### src/rtl/fp32_divsqrt_issue_ctrl_if.sv
// Issue/writeback handshake bundle for the FP32 div/sqrt issue controller.
// master: FP issue stage + writeback stage side; slave: the controller.
interface fp32_divsqrt_issue_ctrl_if #(
  parameter int TAG_WIDTH = 7
);
  logic                 in_valid;
  logic                 in_ready;
  logic [31:0]          in_lhs;
  logic [31:0]          in_rhs;
  logic                 in_is_divide;
  logic [2:0]           in_rm;
  logic [TAG_WIDTH-1:0] in_tag;
  logic                 out_valid;
  logic                 out_ready;
  logic [31:0]          out_result;
  logic [4:0]           out_fflags;
  logic [TAG_WIDTH-1:0] out_tag;

  modport master (
    output in_valid, in_lhs, in_rhs, in_is_divide, in_rm, in_tag, out_ready,
    input  in_ready, out_valid, out_result, out_fflags, out_tag
  );

  modport slave (
    input  in_valid, in_lhs, in_rhs, in_is_divide, in_rm, in_tag, out_ready,
    output in_ready, out_valid, out_result, out_fflags, out_tag
  );
endinterface

### src/rtl/fp32_divsqrt_issue_ctrl.sv
// Issue/writeback controller in front of the FP32 iterative div/sqrt core.
// Small FIFO of tagged ops, one op in flight, in-order results, flush with
// drain of the non-abortable core.
// Optional macro FP_DIVSQRT_SPECIAL_BYPASS_EN: NaN/zero/inf operands (and
// sqrt of negatives) complete locally in IDLE without launching the core.
module fp32_divsqrt_issue_ctrl #(
  parameter int TAG_WIDTH   = 7,
  parameter int QUEUE_DEPTH = 2
) (
  input  logic        clk,
  input  logic        rst,
  fp32_divsqrt_issue_ctrl_if.slave io,
  input  logic [2:0]  frm,
  input  logic        flush,
  output logic        core_req,
  output logic [31:0] core_lhs,
  output logic [31:0] core_rhs,
  output logic        core_is_divide,
  output logic [2:0]  core_round_mode,
  input  logic        core_finished,
  input  logic [31:0] core_result,
  input  logic [4:0]  core_fflags
);
  localparam int          AW       = (QUEUE_DEPTH > 1) ? $clog2(QUEUE_DEPTH) : 1;
  localparam logic [AW:0] FULL_CNT = QUEUE_DEPTH[AW:0];

  typedef struct packed {
    logic [31:0]          lhs;
    logic [31:0]          rhs;
    logic                 is_div;
    logic [2:0]           rm;
    logic [TAG_WIDTH-1:0] tag;
  } op_t;

  typedef enum logic [1:0] {IDLE, BUSY, DRAIN} state_t;

  op_t           mem [QUEUE_DEPTH];
  op_t           head, push_op, issued;
  logic [AW-1:0] wr_ptr, rd_ptr;
  logic [AW:0]   count;
  logic          empty, full, push, pop;
  logic          slot_free, launch, bypass, capture;
  state_t        state, state_nxt;

  logic          byp_hit;
  logic [31:0]   byp_result;
  logic [4:0]    byp_fflags;

  assign empty       = (count == '0);
  assign full        = (count == FULL_CNT);
  assign io.in_ready = !full;
  assign push        = io.in_valid && !full && !flush;
  assign pop         = launch || bypass;
  assign head        = mem[rd_ptr];
  assign slot_free   = !io.out_valid || io.out_ready;

  // Dynamic rounding mode is resolved once, when the op enters the FIFO.
  assign push_op = '{lhs:    io.in_lhs,
                     rhs:    io.in_rhs,
                     is_div: io.in_is_divide,
                     rm:     (io.in_rm == 3'b111) ? frm : io.in_rm,
                     tag:    io.in_tag};

`ifdef FP_DIVSQRT_SPECIAL_BYPASS_EN
  localparam logic [31:0] QNAN = 32'h7FC0_0000;

  // Returns {hit, result, fflags} for operands the core need not see.
  function automatic logic [37:0] special_eval(input logic [31:0] a,
                                               input logic [31:0] b,
                                               input logic        is_div);
    logic a_nan, b_nan, a_snan, b_snan, a_zero, b_zero, a_inf, b_inf, sgn;
    logic [37:0] r;
    a_nan  = (a[30:23] == 8'hFF) && (a[22:0] != '0);
    b_nan  = (b[30:23] == 8'hFF) && (b[22:0] != '0);
    a_snan = a_nan && !a[22];
    b_snan = b_nan && !b[22];
    a_inf  = (a[30:23] == 8'hFF) && (a[22:0] == '0);
    b_inf  = (b[30:23] == 8'hFF) && (b[22:0] == '0);
    a_zero = (a[30:0] == '0);
    b_zero = (b[30:0] == '0);
    sgn    = a[31] ^ b[31];
    r      = '0;
    if (!is_div) begin
      if (a_nan)       r = {1'b1, QNAN, a_snan, 4'b0000};
      else if (a_zero) r = {1'b1, a, 5'b00000};
      else if (a[31])  r = {1'b1, QNAN, 5'b10000};
      else if (a_inf)  r = {1'b1, a, 5'b00000};
    end else begin
      if (a_nan || b_nan)
        r = {1'b1, QNAN, a_snan | b_snan, 4'b0000};
      else if ((a_zero && b_zero) || (a_inf && b_inf))
        r = {1'b1, QNAN, 5'b10000};
      else if (a_inf || b_zero)  // DZ only for finite / 0
        r = {1'b1, sgn, 8'hFF, 23'd0, 1'b0, b_zero && !a_inf, 3'b000};
      else if (a_zero || b_inf)
        r = {1'b1, sgn, 31'd0, 5'b00000};
    end
    return r;
  endfunction

  assign {byp_hit, byp_result, byp_fflags} = special_eval(head.lhs, head.rhs, head.is_div);
`else
  assign byp_hit    = 1'b0;
  assign byp_result = '0;
  assign byp_fflags = '0;
`endif

  // FIFO pointers and occupancy; flush empties the queue.
  always_ff @(posedge clk) begin
    if (rst || flush) begin
      wr_ptr <= '0;
      rd_ptr <= '0;
      count  <= '0;
    end else begin
      if (push) wr_ptr <= wr_ptr + 1'b1;
      if (pop)  rd_ptr <= rd_ptr + 1'b1;
      case ({push, pop})
        2'b10:   count <= count + 1'b1;
        2'b01:   count <= count - 1'b1;
        default: ;
      endcase
    end
  end

  // FIFO storage.
  always_ff @(posedge clk) begin
    if (push) mem[wr_ptr] <= push_op;
  end

  // State register.
  always_ff @(posedge clk) begin
    if (rst) state <= IDLE;
    else     state <= state_nxt;
  end

  // Launch/bypass decision, completion and flush handling.
  always_comb begin
    state_nxt = state;
    launch    = 1'b0;
    bypass    = 1'b0;
    capture   = 1'b0;
    unique case (state)
      IDLE: begin
        if (!rst && !flush && !empty && slot_free) begin
          if (byp_hit) begin
            bypass = 1'b1;
          end else if (core_finished) begin
            launch    = 1'b1;
            state_nxt = BUSY;
          end
        end
      end
      BUSY: begin
        if (core_finished) begin
          capture   = !flush;  // flush in the same cycle discards the result
          state_nxt = IDLE;
        end else if (flush) begin
          state_nxt = DRAIN;
        end
      end
      DRAIN: begin
        if (core_finished) state_nxt = IDLE;
      end
      default: state_nxt = IDLE;
    endcase
  end

  // Remember the launched op so core operands hold and the tag survives.
  always_ff @(posedge clk) begin
    if (rst)         issued <= '0;
    else if (launch) issued <= head;
  end

  assign core_req        = launch;
  assign core_lhs        = launch ? head.lhs    : issued.lhs;
  assign core_rhs        = launch ? head.rhs    : issued.rhs;
  assign core_is_divide  = launch ? head.is_div : issued.is_div;
  assign core_round_mode = launch ? head.rm     : issued.rm;

  // Output slot: capture from core or bypass, hold until writeback accepts.
  always_ff @(posedge clk) begin
    if (rst) begin
      io.out_valid  <= 1'b0;
      io.out_result <= '0;
      io.out_fflags <= '0;
      io.out_tag    <= '0;
    end else if (flush) begin
      io.out_valid <= 1'b0;
    end else if (capture) begin
      io.out_valid  <= 1'b1;
      io.out_result <= core_result;
      io.out_fflags <= core_fflags;
      io.out_tag    <= issued.tag;
    end else if (bypass) begin
      io.out_valid  <= 1'b1;
      io.out_result <= byp_result;
      io.out_fflags <= byp_fflags;
      io.out_tag    <= head.tag;
    end else if (io.out_valid && io.out_ready) begin
      io.out_valid <= 1'b0;
    end
  end
endmodule

### src/flat_wrapper.sv
// flat-port wrapper written by rule: the top's interface ports become plain ports
module fp32_divsqrt_issue_ctrl_flat 
#(
  parameter int TAG_WIDTH   = 7,
  parameter int QUEUE_DEPTH = 2
)
  (clk, rst, frm, flush, core_req, core_lhs, core_rhs, core_is_divide, core_round_mode, core_finished, core_result, core_fflags, io_in_valid, io_in_lhs, io_in_rhs, io_in_is_divide, io_in_rm, io_in_tag, io_out_ready, io_in_ready, io_out_valid, io_out_result, io_out_fflags, io_out_tag);
  fp32_divsqrt_issue_ctrl_if #(.TAG_WIDTH(TAG_WIDTH)) io_i ();
  input  logic clk;
  input  logic rst;
  input  logic [2:0] frm;
  input  logic flush;
  output logic core_req;
  output logic [31:0] core_lhs;
  output logic [31:0] core_rhs;
  output logic core_is_divide;
  output logic [2:0] core_round_mode;
  input  logic core_finished;
  input  logic [31:0] core_result;
  input  logic [4:0] core_fflags;
  input wire logic [$bits(io_i.in_valid)-1:0] io_in_valid;
  input wire logic [$bits(io_i.in_lhs)-1:0] io_in_lhs;
  input wire logic [$bits(io_i.in_rhs)-1:0] io_in_rhs;
  input wire logic [$bits(io_i.in_is_divide)-1:0] io_in_is_divide;
  input wire logic [$bits(io_i.in_rm)-1:0] io_in_rm;
  input wire logic [$bits(io_i.in_tag)-1:0] io_in_tag;
  input wire logic [$bits(io_i.out_ready)-1:0] io_out_ready;
  output wire logic [$bits(io_i.in_ready)-1:0] io_in_ready;
  output wire logic [$bits(io_i.out_valid)-1:0] io_out_valid;
  output wire logic [$bits(io_i.out_result)-1:0] io_out_result;
  output wire logic [$bits(io_i.out_fflags)-1:0] io_out_fflags;
  output wire logic [$bits(io_i.out_tag)-1:0] io_out_tag;
  assign io_i.in_valid = io_in_valid;
  assign io_i.in_lhs = io_in_lhs;
  assign io_i.in_rhs = io_in_rhs;
  assign io_i.in_is_divide = io_in_is_divide;
  assign io_i.in_rm = io_in_rm;
  assign io_i.in_tag = io_in_tag;
  assign io_i.out_ready = io_out_ready;
  assign io_in_ready = io_i.in_ready;
  assign io_out_valid = io_i.out_valid;
  assign io_out_result = io_i.out_result;
  assign io_out_fflags = io_i.out_fflags;
  assign io_out_tag = io_i.out_tag;
  fp32_divsqrt_issue_ctrl #(.TAG_WIDTH(TAG_WIDTH), .QUEUE_DEPTH(QUEUE_DEPTH)) u_core (.clk(clk), .rst(rst), .io(io_i), .frm(frm), .flush(flush), .core_req(core_req), .core_lhs(core_lhs), .core_rhs(core_rhs), .core_is_divide(core_is_divide), .core_round_mode(core_round_mode), .core_finished(core_finished), .core_result(core_result), .core_fflags(core_fflags));
endmodule
### config.mk
export PLATFORM = ihp-sg13g2
export DESIGN_NAME = fp32_divsqrt_issue_ctrl_flat
export DESIGN_NICKNAME = d
export VERILOG_FILES = /design/src/rtl/fp32_divsqrt_issue_ctrl_if.sv /design/src/rtl/fp32_divsqrt_issue_ctrl.sv /design/src/flat_wrapper.sv
export SDC_FILE = /design/constraint.sdc
export NUM_CORES = 1
export LEC_CHECK = 0
export ABC_AREA = 1
export BUFFER_PORTS_ARGS = -buffer_cell sg13g2_buf_2
export CAP_MARGIN = 20
export CORE_MARGIN = 20
export CORE_UTILIZATION = 35
export CTS_CLUSTER_SIZE = 7
export DETAILED_ROUTE_END_ITERATION = 7
export GPL_TIMING_DRIVEN = 0
export PLACE_DENSITY_LB_ADDON = 0.3
export SLEW_MARGIN = 20
export SYNTH_ARGS = -nofsm -noshare
export SYNTH_HDL_FRONTEND = slang
export SYNTH_SLANG_ARGS = --single-unit
### constraint.sdc
create_clock -name clk -period 1.27 [get_ports clk]
set_input_delay 0.1905 -clock clk [delete_from_list [all_inputs] [get_ports clk]]
set_output_delay 0.1905 -clock clk [all_outputs]
set_load 0.05 [all_outputs]
# Yosys cells after proc, flatten, opt, wreduce, memory -nomap -nowiden
# Memory sizes are Yosys's and may differ from the RTL's. A register that Yosys moved wholly into a read port is not among the register bits.
# Cells that the tools add are included.
[op_classes]
add_sub_neg = 4
n_eq_ne = 10
mux = 26
bitwise_logic = 1
n_reduce_logical = 20
[op_table]
columns = ["cell", "n"]
rows = [
  ["$mux 32", 3],
  ["$mux 1", 12],
  ["$mux 2", 5],
  ["$mux 7", 1],
  ["$eq 2x2->1 const B", 3],
  ["$logic_and 1x1->1", 6],
  ["$mux 3", 2],
  ["$pmux 2 s3", 1],
  ["$logic_not 1->1", 5],
  ["$mux 5", 1],
  ["$eq 2x1->1 const B", 2],
  ["$logic_not 2->1", 2],
  ["$ne 2x2->1 const B", 2],
  ["$pmux 2 s2", 1],
  ["$reduce_and 4->1", 1],
  ["$reduce_bool 2->1", 2],
  ["$eq 3x3->1 const B", 1],
  ["$ne 3x3->1 const B", 1],
  ["$add 1x1->1 const B", 2],
  ["$add 2x1->2 const B", 1],
  ["$logic_or 1x1->1", 2],
  ["$ne 2x1->1 const B", 1],
  ["$reduce_and 2->1", 1],
  ["$reduce_or 2->1", 1],
  ["2 further kinds", 2],
]
[word_totals]
reg_bits = 126
mem_bits_rw = 150
inputBits = 121
out_inout_bits = 115
wordCells = 75
mem_count = 1
[memory_table]
columns = ["name", "depth", "word_bits", "read_ports", "rd_clocked_by_memory_dff", "write_ports", "line", "rtl"]
rows = [
  ["u_core.mem", 2, 75, 1, 1, 1, "fp32_divsqrt_issue_ctrl.sv:37", "op_t mem [QUEUE_DEPTH];"],
]

# Longest topological paths before layout
[depth]
ltp_word = 8
depth_mapped = 10
mapped_depth_nobuf = 8

# Worst setup path after synthesis
# No wires, ideal clock.
[synth_path]
path_kind = "flip-flop to output port"
from = "register u_core.io.out_valid (netlist name)"
to = "output port core_rhs[20]"
t_arrival_ns = 1.070
t_required_ns = 1.080
setup_slack_ns = 0.009
stages_incl_launch_ff = 11
n_path_buf = 2
path_cell_list = "dfrbpq_1 > inv_1 > nor2_1 > nor2_1 > nand3_1 > inv_2 > buf_16 > buf_16 > nand2b_1 > o21ai_1 > inv_1"
[synth_between]
elab_chain_cells = 6
[synth_lines]
columns = ["item", "line", "rtl"]
rows = [
  ["$logic_not 1->1", "fp32_divsqrt_issue_ctrl.sv:55", "assign slot_free = !io.out_valid || io.out_ready;"],
  ["$logic_or 1x1->1", "fp32_divsqrt_issue_ctrl.sv:55", ""],
  ["$logic_and 1x1->1", "fp32_divsqrt_issue_ctrl.sv:144", "if (!rst && !flush && !empty && slot_free) begin"],
  ["$mux 1", "fp32_divsqrt_issue_ctrl.sv:144", ""],
  ["$mux 1", "fp32_divsqrt_issue_ctrl.sv:142", "unique case (state)"],
  ["$mux 32", "fp32_divsqrt_issue_ctrl.sv:176", "assign core_rhs = launch ? head.rhs : issued.rhs;"],
  ["to (decl)", "flat_wrapper.sv:15", "output logic [31:0] core_rhs;"],
]
# Every way passes these cells.

# Final worst setup path
[layout_path]
from = "register u_core.state[1]"
to = "output port core_lhs[2]"
[layout_between]
elab_chain_cells = 3
[layout_lines]
columns = ["item", "line", "rtl"]
rows = [
  ["from (decl)", "fp32_divsqrt_issue_ctrl.sv:43", "state_t state, state_nxt;"],
  ["from (signal assigned)", "fp32_divsqrt_issue_ctrl.sv:133", "else state <= state_nxt;"],
  ["$logic_not 2->1", "fp32_divsqrt_issue_ctrl.sv:142", ""],
  ["$mux 1", "fp32_divsqrt_issue_ctrl.sv:142", ""],
  ["$mux 32", "fp32_divsqrt_issue_ctrl.sv:175", "assign core_lhs = launch ? head.lhs : issued.lhs;"],
  ["to (decl)", "flat_wrapper.sv:14", "output logic [31:0] core_lhs;"],
]
# Every way passes these cells.

==> impl_metrics.yaml <==
worst_setup_path:
  rr_endpoint: "u_core.mem[1][49]"
  rrSetupSlack_ns: -0.09
  cp.depth: 13
  crit_required_ns: 1.08
  crit_start: "u_core.state[1]"
  critPathMaxFanout: 8
  path_common_cell: "buf_16"
  setup.worst_path.end_class: "output pin"
  worstPathArrival_ns: 1.48
  start_kind: "flip-flop"
  cpPeakStageDelay_ns: 0.20
  r2r_cells: 13
  critPathKind: "flip-flop to output pin"
  worst-path-buf-inv: 9
  crit_path_top_delay_cell: "dfrbpq_1"
  path_cells: "nor2_2 > nand3_1 > buf_4 > inv_8 > buf_16 > buf_16 > buf_16 > buf_16 > nand2b_1 > o21ai_1 > buf_1 > inv_2 > buf_8"
  timing.rr.start: "u_core.count[0]"
  crit_family: "buffers and inverters"
  worstSetupEndpoint: "core_lhs[2]"
synth:
  yosys-top-cells-count: "dfrbpq_1, o21ai_1, inv_1"
  syn_area_per_cell_um2: 17.8
  synth_most_common_cell: "dfrbpq_1"
  yosysWarnings: 1
  syn_area_mm2: 0.0231
  synth_top_cell_by_area: "dfrbpq_1"
  synth_ff_type: "dfrbpq_1"
  synth_area_leaders: "dfrbpq_1, o21ai_1, mux2_1"
  ys_ff_latch: 277
  ys_types: 23
  synth_top_area_frac: 0.587
  ys_seq_area_frac: 0.587
  synthCells: 1299
clock_tree:
  cts.sinks: 277
  h-tree-depth: 3
  clock_tree.buffer_depth: 3
  cts_buffers: 49
  root_buffer: "buf_8"
  cts_tree: "done"
  cts.reportedPaths.clkPinSlew_ns: 0.02
  insertion_delay_ns: 0.31
floorplanning:
  taps: 0
  die_area_mm2: 0.0882
  ios: 236
  die_h_um: 297
  die-width_um: 297
  start_util: 0.356
  core_area_mm2: 0.0649
  rows: 67
sta:
  slew_headroom: 0.895
  clock_skew_ns: 0.0103
  drv_fanout: 0
  worst_slew_pin_slew_ns: 0.262
  fmax_ghz: 0.598
  drv_slew: 0
  setup_ws_ns: -0.403
  hold_slack_ns: 0.0431
  finalSetupViolCount: 118
  post-route-period-util: 1.32
  finalHoldViolCount: 0
  rsz0062_at_grt: "true"
  period_minus_slack_ns: 1.67
cells_and_area:
  n_antenna_cell: 0
  synthToLayoutAreaGrowth_pct: 44.2
  utilization: 0.513
  instances_no_fill: 2023
  num-nets-final: 2145
  drive_gt1_frac: 0.245
global_routing:
  grt_pass1_vias: 10900
  grt_use_total: 0.0781
  antenna_found_initial: 0
  overflow: 0
  grt_start_max_net_pins: 9
  grt_first_pass_wirelength_mm: 79.1
placement:
  placed_cells: 1888
  dp_hpwl_mm: 41.2
  dp_slack_ns: -1.42
  gp_congestion: 0.561
  io_buffer_count: 234
detailed_routing:
  first_iter_violations: 365
  wl_metal3_mm: 24.0
  routedWlPerCell_um: 26.5
  postRouteAntennaNets: 0
  drc: 0
  wirelength_mm: 53.6
  via_count: 10200
  firstDrtPassIters: 4
  metal2_length_mm: 28.0
  via_per_inst: 5.02
  metal4_length_mm: 1.48
power:
  powerDensity_mw_per_mm2: 688
  power_w: 0.0229
  ir_worst_vdd_v: 0.0178
  power.leakage_nw: 2260
status:
  outcome: "finished, violations left"
  violations: "negative setup slack"
flow_run:
  maxCapViolCount: 0
min_path:
  hold_path.class: "primary input to flip-flop"
-- state kept, by name (all words and copies together) (netlist names), named ones only --
register,count
u_core.mem,150
u_core.issued,75
u_core.io.out_result,32
u_core.io.out_tag,7
u_core.io.out_fflags,5
u_core.count,2
u_core.state,2
u_core.io.out_valid,1
u_core.rd_ptr,1
u_core.wr_ptr,1
-- timing repair --
action	CTS	global route
hold buffers	0	1
setup buffers	91	63
setup endpoints to repair	298	251
gates resized for setup	252	157
endpoints found under the hold margin	0	1
pin swaps	18	32
-- kinds of logic after synthesis --
kind of cell	after synthesis	synth area share
flops	277	0.587
other cells	1	0.000314
buf+inv	293	0.114
mux	75	0.0589
compound gates	331	0.130
simple gates	321	0.109
xor+xnor	1	0.000628
-- worst min path at each step --
stage / startpoint / endpoint / cells past startpoint
CTS: io_in_lhs[25] / u_core.mem[0][68] / 3
global placement: u_core.io.out_result[17] / u_core.io.out_result[17] / 2
finish: io_in_rhs[14] / u_core.mem[0][25] / 3
detailed placement: u_core.io.out_result[17] / u_core.io.out_result[17] / 2
floorplan: u_core.issued[0] / u_core.issued[0] / 2
global route: io_in_lhs[31] / u_core.mem[0][74] / 3
-- cells in the final DEF, fill, tap and decap left out, types with 19 or more instances in the layout --
master | netlist | layout
a21oi_1 | 60 | 56
buf_1 | 22 | 96
buf_16 | 12 | 82
buf_2 | 22 | 195
buf_4 | 7 | 44
buf_8 | 20 | 113
dfrbpq_1 | 277 | 273
inv_1 | 207 | 194
mux2_1 | 75 | 75
nand2_1 | 160 | 150
nand2b_1 | 63 | 63
nor2_1 | 80 | 61
nor2_2 | 0 | 19
o21ai_1 | 271 | 271
tiehi | 1 | 277
-- worst register-to-register path: cells and delay by family, from the launching register on --
kind | cells | stage delay [ns]
buffers and inverters | 9 | 0.71
DFF | 1 | 0.19
muxes | 1 | 0.14
and+or+nand+nor | 3 | 0.22
-- through the flow --
stage	setup TNS, ns	instance area (um2)
final	-25.81	33300
after global routing	-44.27	33300
after CTS	-42.95	32100
after detailed placement	-214.84	27800
after global placement	-12.62	27200
after floorplan	0	25100
-- metal layers --
| layer | vias to the layer above | share of wire | GRT usage |
|---|---|---|---|
| Metal5 | - | 0.0026 | 0.000657 |
| Metal4 | 6 | 0.028 | 0.00256 |
| Metal3 | 162 | 0.45 | 0.127 |
| Metal2 | 4469 | 0.52 | 0.188 |
| Metal1 | 5527 | - | - |
-- report_power, final --
| part | internal, W | total, W | switching (W) |
|---|---|---|---|
| logic | 0.000995 | 0.00183 | 0.000840 |
| registers | 0.0130 | 0.0133 | 0.000237 |
| clock network | 0.00513 | 0.00781 | 0.00267 |
| total | 0.0192 | 0.0229 | 0.00375 |
-- area by class of cell --
cell class / count / area, um2
fillers: 3636 / 31600
multi-input cells: 728 / 7030
inverters: 210 / 1180
plain buffers: 82 / 1870
flip-flops and latches: 277 / 13600
repair buffers: 399 / 5580
tie cells: 277 / 2010
clock buffers: 50 / 2050
Note: power is estimated with default switching activity, not from simulation.
